--- src/rtl/i2s_clk_sched.sv ---
// i2s_clk_sched
//   I2S clock/framing controller. It divides clk_in down to the bit clock,
//   derives the word-select clock, and produces per-bit and per-frame strobes
//   for the serializer. A new divider limit is accepted over a valid/ready
//   handshake and is only applied on a frame boundary. This prevents a rate
//   change from producing a runt bit or a split frame. Start/stop is sequenced
//   so that a stop always completes a whole frame.
//
// Ports
//   clk_in        system clock
//   ar            synchronous active-high reset
//   en            run request (level)
//   cfg_valid     new divider limit offered
//   cfg_limit     offered limit (bclk half-period = limit+1 clk_in cycles)
//   cfg_ready     controller can accept a limit
//   bclk          bit clock
//   lrclk         word select, 0 = left, 1 = right
//   bclk_fall     one-cycle strobe coincident with bclk falling
//   frame_start   one-cycle strobe at the start of each left slot
//   busy          high while running or finishing a stop
//   active_limit  limit currently used by the divider
module i2s_clk_sched #(
  parameter int CNT_W     = 5,
  parameter int DEF_LIMIT = 21,
  parameter int SLOT_BITS = 32
) (
  input  logic             clk_in,
  input  logic             ar,
  input  logic             en,
  input  logic             cfg_valid,
  input  logic [CNT_W-1:0] cfg_limit,
  output logic             cfg_ready,
  output logic             bclk,
  output logic             lrclk,
  output logic             bclk_fall,
  output logic             frame_start,
  output logic             busy,
  output logic [CNT_W-1:0] active_limit
);

  localparam int               BW       = (SLOT_BITS > 1) ? $clog2(SLOT_BITS) : 1;
  localparam logic [BW-1:0]    LAST_BIT = BW'(SLOT_BITS - 1);
  localparam logic [CNT_W-1:0] DEF_L    = CNT_W'(DEF_LIMIT);

  typedef enum logic [1:0] {S_IDLE, S_RUN, S_STOP} state_e;

  state_e           state_q, state_d;
  logic [CNT_W-1:0] cnt_q, cnt_d;
  logic [BW-1:0]    bit_q, bit_d;
  logic             bclk_q, bclk_d;
  logic             lrclk_q, lrclk_d;
  logic             fall_q, fall_d;
  logic             fs_q, fs_d;
  logic             busy_q, busy_d;
  logic             rdy_q, rdy_d;
  logic [CNT_W-1:0] lim_q, lim_d;
  logic             pend_q, pend_d;
  logic [CNT_W-1:0] pval_q, pval_d;

  logic running, hit, fall, boundary, xfer;

  assign running  = (state_q != S_IDLE);
  assign hit      = (cnt_q >= lim_q);
  // The falling edge of bclk happens on the divider terminal count while bclk is high.
  assign fall     = running && hit && bclk_q;
  // The frame ends when the right slot wraps. lrclk is still 1 in that cycle.
  assign boundary = fall && (bit_q == LAST_BIT) && lrclk_q;
  assign xfer     = cfg_valid && rdy_q;

  always_comb begin
    state_d = state_q;
    cnt_d   = cnt_q;
    bit_d   = bit_q;
    bclk_d  = bclk_q;
    lrclk_d = lrclk_q;
    fall_d  = 1'b0;
    fs_d    = 1'b0;
    lim_d   = lim_q;
    pend_d  = pend_q;
    pval_d  = pval_q;

    case (state_q)
      S_IDLE: begin
        cnt_d   = '0;
        bit_d   = '0;
        bclk_d  = 1'b0;
        lrclk_d = 1'b0;
        // While idle, a limit is applied directly. If en rises in the same
        // cycle, the first frame already uses the new limit.
        if (xfer) lim_d = cfg_limit;
        if (en) begin
          state_d = S_RUN;
          fs_d    = 1'b1;
        end
      end
      default: begin
        if (hit) begin
          cnt_d  = '0;
          bclk_d = ~bclk_q;
        end else begin
          cnt_d  = cnt_q + 1'b1;
        end
        if (fall) begin
          fall_d = 1'b1;
          if (bit_q == LAST_BIT) begin
            bit_d   = '0;
            lrclk_d = ~lrclk_q;
          end else begin
            bit_d   = bit_q + 1'b1;
          end
        end
        if (xfer) begin
          pend_d = 1'b1;
          pval_d = cfg_limit;
        end
        if (boundary) begin
          fs_d = 1'b1;
          if (pend_q) begin
            lim_d  = pval_q;
            pend_d = 1'b0;
          end
        end
        // A stop finishes on the frame boundary. At that point the divider has
        // already returned bclk, lrclk and the counters to 0, so IDLE starts clean.
        if (state_q == S_RUN) begin
          if (!en) state_d = S_STOP;
        end else begin
          if (en)            state_d = S_RUN;
          else if (boundary) state_d = S_IDLE;
        end
      end
    endcase

    busy_d = (state_d != S_IDLE);
    // ready stays low through the frame_start cycle of the applied limit and
    // rises one cycle later.
    rdy_d  = !pend_d && !(boundary && pend_q);
  end

  always_ff @(posedge clk_in) begin
    if (ar) begin
      state_q <= S_IDLE;
      cnt_q   <= '0;
      bit_q   <= '0;
      bclk_q  <= 1'b0;
      lrclk_q <= 1'b0;
      fall_q  <= 1'b0;
      fs_q    <= 1'b0;
      busy_q  <= 1'b0;
      rdy_q   <= 1'b1;
      lim_q   <= DEF_L;
      pend_q  <= 1'b0;
      pval_q  <= '0;
    end else begin
      state_q <= state_d;
      cnt_q   <= cnt_d;
      bit_q   <= bit_d;
      bclk_q  <= bclk_d;
      lrclk_q <= lrclk_d;
      fall_q  <= fall_d;
      fs_q    <= fs_d;
      busy_q  <= busy_d;
      rdy_q   <= rdy_d;
      lim_q   <= lim_d;
      pend_q  <= pend_d;
      pval_q  <= pval_d;
    end
  end

  assign cfg_ready    = rdy_q;
  assign bclk         = bclk_q;
  assign lrclk        = lrclk_q;
  assign bclk_fall    = fall_q;
  assign frame_start  = fs_q;
  assign busy         = busy_q;
  assign active_limit = lim_q;

endmodule
--- config.mk ---
export PLATFORM = ihp-sg13g2
export DESIGN_NAME = i2s_clk_sched
export DESIGN_NICKNAME = d
export VERILOG_FILES = /design/src/rtl/i2s_clk_sched.sv
export SDC_FILE = /design/constraint.sdc
export NUM_CORES = 1
export LEC_CHECK = 0
export BUFFER_PORTS_ARGS = -buffer_cell sg13g2_buf_2
export CORE_MARGIN = 22
export CORE_UTILIZATION = 39
export CTS_CLUSTER_DIAMETER = 30
export DETAILED_ROUTE_END_ITERATION = 8
export SLEW_MARGIN = 10
export SYNTH_ARGS = -nofsm -noshare
export SYNTH_HDL_FRONTEND = slang
export SYNTH_SLANG_ARGS = --single-unit
export TNS_END_PERCENT = 30
--- constraint.sdc ---
create_clock -name clk_in -period 3 [get_ports clk_in]
set_input_delay 0.6 -clock clk_in [delete_from_list [all_inputs] [get_ports clk_in]]
set_output_delay 0.6 -clock clk_in [all_outputs]
set_load 0.03 [all_outputs]
==> run summary, run 1 <==
Flop pwr share - 67.6%
Clock Root Buffer - buf_4
CTS H-tree depth - 3
die width - 127 um
Synth cell types - 26
via count - 1133
final clock skew - 0.00378 ns
Vert. Die Dim - 127 um
Power Total - 0.000801 W
boundary pin count - 20
Hold Violations, Final - 0
compound-gate portion of the synthesized area - 9.12%
diode count - 0
reg2reg end - active_limit[4]
Tightest Hold Check Type - register to register
CP endpoint kind - register
DP HPWL - 3.24 mm
DP Area - 3060 um2
worst-path maximum fanout - 5
FF-to-FF path depth - 5
Metal3 WL - 1.90 mm
Post-Syn Instances - 163
WHS Path Cells - 2
Buffers on Ports - 19
cts repair resizes - 0
nets - 228
measured slew at the worst slew-check pin - 0.315 ns
Synth Area per Inst - 16.6 um2
Leak - 219 nW
worst slack at placement - 1.56 ns
P per Cell Area - 250 nW/um2
Worst Path Arrival - 1.48 ns
Final min period - 1.38 ns
initial antenna violation count - 0
Cell Int Power - 0.000669 W
CTS tree - done
Yosys reg bits - 29
switching power - 0.000132 W
status - completed
TritonCTS Buffers - 9
Overflow after GRT - 0
Final Worst Setup Slack - 1.62 ns
worst reg2reg setup slack - 1.62 ns
XOR/XNOR Fraction of Synth Area - 2.15%
Crit Path Class - register to register
area grow syn2layout - 18.4%
drt wl/cell - 19.2 um
Metal2 wire length - 2.30 mm
FMAX - 725 MHz
Initial Util - 41.0%
most frequent cells in the layout - dfrbpq_1 (29), tiehi (29), nand2_1 (22)
Sw Ratio - 16.4%
Non-Filler Instances - 220
Placer Congestion - 0.476
# DRC - 0
Finished Cell Area - 3200 um2
RSZ-0062 raised after global routing - no
worst hold endpoint - pval_q[3]
final slew viol count - 0
largest cells by area after synthesis - dfrbpq_1 (53%), mux2_1 (6.7%), nand2_1 (5.9%), o21ai_1 (4.4%), nor2_1 (3.8%)
DR vias/cell - 5.15
Clk pin slew, worst setup/hold paths - 0.03 ns
Comb power frac - 7.2%
Placed Cells - 208
DRT Wirelength - 4.23 mm
GRT Total Usage - 4.10%
leading area contributor after synthesis - dfrbpq_1
postcts setup bufs - 0
share of the synthesized area in the top cell type - 52.5%
Crit path required time - 3.10 ns
Final ANT Viol Nets - 0
period utilization - 45.9%
Metal4 WL post-DR - 34 um
Most used DFF post-synth - dfrbpq_1
Max Cap Viol - 0
simple-gate portion of the synthesized area - 25.5%
DR pass1 iterations - 4
sequential share of the synthesized area - 52.5%
Worst Hold Launch - pval_q[3]
total negative slack - 0 ns
clock group share of total power - 25.2%
max-fanout violation count - 0
Worst VDD drop - 1770 uV
Clock Tree Buf Depth - 2
Syn Std Cell Area - 2710 um2
startpoint types - register
cts hold-fix bufs - 0
vias in the first global route - 1212
num rows - 21
Iter 0 DRT Violations - 68
main combinational cell family by area after synthesis - simple AND/OR/NAND/NOR gates
placeable core area - 6590 um2
Worst-Skew Late Latency - 0.22 ns
largest net degree at the start of global routing - 9
reg2reg start - bit_q[1]
first-pass GRT wire length - 6.94 mm
# clock sinks - 29
synth warn - 1
Tapcells - 0
mux contribution to synthesized area - 6.71%
Setup-failing EPs final - 0
Rel. slew slack - 87.4%
die area - 16200 um2
ratio of cells with drive above 1 in the final layout - 13.2%
==> Yosys cell counts (all sizes together), types with 2 or more instances <==
cell,number
nor2b,6
a221oi,2
or2,6
inv,6
xnor2,3
nor2,14
and2,4
or3,2
nand2,22
buf,8
a21oi,11
nor3,6
nand2b,3
dfrbpq,29
nand3b,5
mux2,10
nand3,7
o21ai,13
==> stage by stage <==
stage | hold WS [ns] | utilization [%]
final | 0.299 | 48.6
after floorplan | 0.262 | -
after CTS | 0.302 | 48.6
after detailed placement | 0.292 | 46.4
after global routing | 0.316 | 48.6
after global placement | 0.291 | 46.4
==> flip-flops by register name, summed over array words and instances, names as in the netlist <==
signal and flops:
pval_q 5, active_limit 5, busy 1, lrclk 1, cfg_ready 1, pend_q 1
frame_start 1, bit_q 5, cnt_q 5, bclk_fall 1, bclk 1, state_q 2
==> worst max-delay path by stage <==
| stage | start | end | slack (ns) | depth (start not counted) |
|---|---|---|---|---|
| final | bit_q[1] | active_limit[4] | 1.62 | 5 |
| after global routing | cnt_q[3] | bit_q[3] | 1.50 | 7 |
| after CTS | bit_q[1] | active_limit[4] | 1.61 | 5 |
| after detailed placement | ar | lrclk | 1.56 | 6 |
| after global placement | ar | lrclk | 1.58 | 6 |
| after floorplan | ar | lrclk | 1.78 | 5 |
==> critical path, stage by stage, from the launching register on <==
cell and delay, ns:
dfrbpq_1 0.22, and4_1 0.21, and3_2 0.18, nand4_1 0.13, o21ai_1 0.30, mux2_1 0.23
==> power by group through the flow <==
stage / clock, W / sequential [W] / combinational (W)
detailed placement: 0 / 0.000547 / 0.0000574
global route: 0.000228 / 0.000543 / 0.0000642
floorplan: 0 / 0.000553 / 0.0000339
CTS: 0.000210 / 0.000542 / 0.0000576
finish: 0.000202 / 0.000542 / 0.0000574
global placement: 0 / 0.000547 / 0.0000574
==> per-layer routing <==
metal / part of all wire, % / up-vias / global-route usage [%]
Metal5: 0 / - / 0
Metal2: 54 / 467 / 10.0
Metal4: 0.80 / 0 / 0
Metal1: - / 658 / -
Metal3: 45 / 8 / 6.79
==> kinds of logic (layout without fill, tap and decap cells) <==
logic type	Yosys count	in the layout
flip-flops	29	29
AO/OA/AOI/OAI	26	26
XOR/XNOR	4	4
multiplexers	10	10
AND/OR/NAND/NOR	79	79
other	1	29
buffers and inverters	14	43
==> area by class of cell <==
cell class	instances	area, um2
sequential	29	1420
tie	29	210
inverter	6	32.7
multi-input combinational	119	1180
clock inverter	3	16.3
fill	420	3390
timing repair buffer	25	216
clock buffer	9	131
Power figures use the tool's default switching activity.
==> inputs of run 2 (changes only) <==
--- a/config.mk
+++ b/config.mk
@@ -5,6 +5,7 @@
 export SDC_FILE = /design/constraint.sdc
 export NUM_CORES = 1
 export LEC_CHECK = 0
+export ABC_AREA = 1
 export BUFFER_PORTS_ARGS = -buffer_cell sg13g2_buf_2
 export CORE_MARGIN = 22
 export CORE_UTILIZATION = 39
==> constraint.sdc (replaced) <==
create_clock -name clk_in -period 1.26 [get_ports clk_in]
set_input_delay 0.252 -clock clk_in [delete_from_list [all_inputs] [get_ports clk_in]]
set_output_delay 0.252 -clock clk_in [all_outputs]
set_load 0.03 [all_outputs]
==> run summary, run 2 <==
Final ANT Viol Nets - 0
Clock Tree Buf Depth - 2
worst hold endpoint - frame_start
Crit Path Class - register to register
Worst Hold Launch - ar
reg2reg start - active_limit[1]
vias in the first global route - 1137
FMAX - 900 MHz
DR vias/cell - 4.97
register area - 1430 um2
total negative slack - 0 ns
Buffers on Ports - 19
CTS H-tree depth - 3
Fillers - 399
ratio of cells with drive above 1 in the final layout - 21.1%
Synth Area per Inst - 15.8 um2
Overflow after GRT - 0
crit path buf inv count - 1
worst-path maximum fanout - 5
Critical-path top delay cell - dfrbpq_1
clock group share of total power - 25.5%
Cell Int Power - 0.00160 W
nets - 231
Power Total - 0.00193 W
Tapcells - 0
leading area contributor after synthesis - dfrbpq_1
max incr delay on CP - 0.20 ns
WHS Path Cells - 2
Syn Std Cell Area - 2520 um2
Synth cell types - 20
share of the synthesized area in the top cell type - 56.3%
Placer Congestion - 0.474
cts hold-fix bufs - 0
most common cell after layout, fill and taps aside - tiehi
most frequent cell after synthesis - dfrbpq_1
most frequent cells in the layout - tiehi (29), dfrbpq_1 (26), inv_1 (23)
Hold Violations, Final - 0
Sw Ratio - 17.2%
first-pass GRT wire length - 6.49 mm
Flop pwr share - 67.1%
Util after Layout - 48.5%
Vert. Die Dim - 124 um
Rel. slew slack - 90.5%
num rows - 21
CTS tree - done
P per Cell Area - 626 nW/um2
Worst Path Arrival - 1.22 ns
DP HPWL - 3.13 mm
Most used DFF post-synth - dfrbpq_1
measured slew at the worst slew-check pin - 0.239 ns
Clock Root Buffer - buf_4
RSZ-0062 raised after global routing - no
sequential share of the synthesized area - 56.3%
Leak - 214 nW
Top delay family on crit path - simple AND/OR/NAND/NOR gates
Worst-Skew Late Latency - 0.22 ns
period utilization - 88.2%
final slew viol count - 0
die area - 15500 um2
CP endpoint kind - register
status - completed
Max Cap Viol - 0
largest net degree at the start of global routing - 9
Final min period - 1.11 ns
synth warn - 1
area of the multi-input gates - 938 um2
max-fanout violation count - 0
Setup-failing EPs final - 0
switching power - 0.000333 W
die width - 124 um
Clk pin slew, worst setup/hold paths - 0.04 ns
Crit path required time - 1.36 ns
Yosys reg bits - 29
Iter 0 DRT Violations - 48
diode count - 0
GRT Total Usage - 3.86%
crit path cell chain - inv_4, nand2_2, nand2_2, nand2_2, nand2_2, nand2_2, a21oi_2, nand3_1, nand2b_1, nand2b_1, nand2_1, nand2b_1
largest cells by area after synthesis - dfrbpq_1 (56%), nand2_1 (5.2%), nor2_1 (4.9%), inv_1 (4.5%), nand3_1 (4.3%)
Worst VDD drop - 3960 uV
worst reg2reg setup slack - 0.15 ns
drt wl/cell - 18.0 um
placeable core area - 6360 um2
# clock sinks - 29
Initial Util - 39.7%
final clock skew - 0.00414 ns
startpoint types - register
TritonCTS Buffers - 9
Post-Syn Instances - 160
# DRC - 0
FF-to-FF path depth - 12
boundary pin count - 20
initial antenna violation count - 0
top post-synthesis cells by count - dfrbpq_1 (29), inv_1 (21), nand2_1 (18)
reg2reg end - busy
Tightest Hold Check Type - input pin to register
via count - 1109
most frequent CP cell - nand2_2
Comb power frac - 7.4%
DRT Wirelength - 4.01 mm
area grow syn2layout - 22.2%
DR pass1 iterations - 4
-- run 2: changes by cell type after synthesis, sizes merged, moves of 5 or more --
cell | previous run | this run
inv | 6 | 23
buf | 8 | 3
mux2 | 10 | 0
nor2 | 14 | 22
or2 | 6 | 0
nand3 | 7 | 12
nand3b | 5 | 0
-- run 2: power groups by stage --
stage / clock network (W) / logic [W] / registers [W]
after global routing: 0.000546 / 0.000163 / 0.00130
after floorplan: 0 / 0.0000807 / 0.00132
after CTS: 0.000509 / 0.000146 / 0.00130
after detailed placement: 0 / 0.000145 / 0.00131
after global placement: 0 / 0.000144 / 0.00131
final: 0.000492 / 0.000144 / 0.00130
-- run 2: per-stage QoR --
step	instances	hold WS [ns]	setup slack [ns]	instance area, um2
6_report	223	0.185	0.149	3080
5_1_grt	223	0.181	0.00433	3080
4_1_cts	222	0.186	0.102	3070
3_5_place_dp	210	0.287	0.118	2920
3_3_place_gp	210	0.283	0.140	2920
2_1_floorplan	188	0.267	0.0585	2730
-- run 2: repair_timing --
item	in CTS	in global routing
setup buffers	0	1
endpoints found under the setup margin	0	6
gates resized for setup	0	5
-- run 2: worst max path at each step --
stage	startpoint	to	slack [ns]	depth (start not counted)
final	active_limit[1]	busy	0.15	12
after global routing	active_limit[0]	active_limit[3]	0.004	12
after CTS	active_limit[2]	active_limit[3]	0.10	12
after detailed placement	active_limit[2]	active_limit[3]	0.12	12
after global placement	active_limit[2]	active_limit[3]	0.14	12
after floorplan	active_limit[2]	active_limit[1]	0.06	11
-- run 2: cell families (layout without fill, tap and decap cells) --
group | after synthesis | count (layout) | synth area share, %
simple gates | 78 | 78 | 26.8
flops | 29 | 29 | 56.3
buf+inv | 26 | 61 | 6.25
compound gates | 23 | 23 | 8.62
xor+xnor | 3 | 3 | 1.73
other cells | 1 | 29 | 0.288
-- run 2: layout make-up --
type | instances | area share [%]
Tie cell | 29 | 6.82
Clock buffer | 9 | 4.24
Timing Repair Buffer | 26 | 7.29
Multi-Input combinational cell | 104 | 30.4
Clock inverter | 3 | 0.529
Sequential cell | 29 | 46.2
Inverter | 23 | 4.47
-- run 2: per-layer routing --
layer	track usage, %	vias up	routed length (um)
Metal4	0	0	43
Metal5	0	-	0
Metal3	5.75	8	1640
Metal1	-	634	-
Metal2	10.2	467	2330
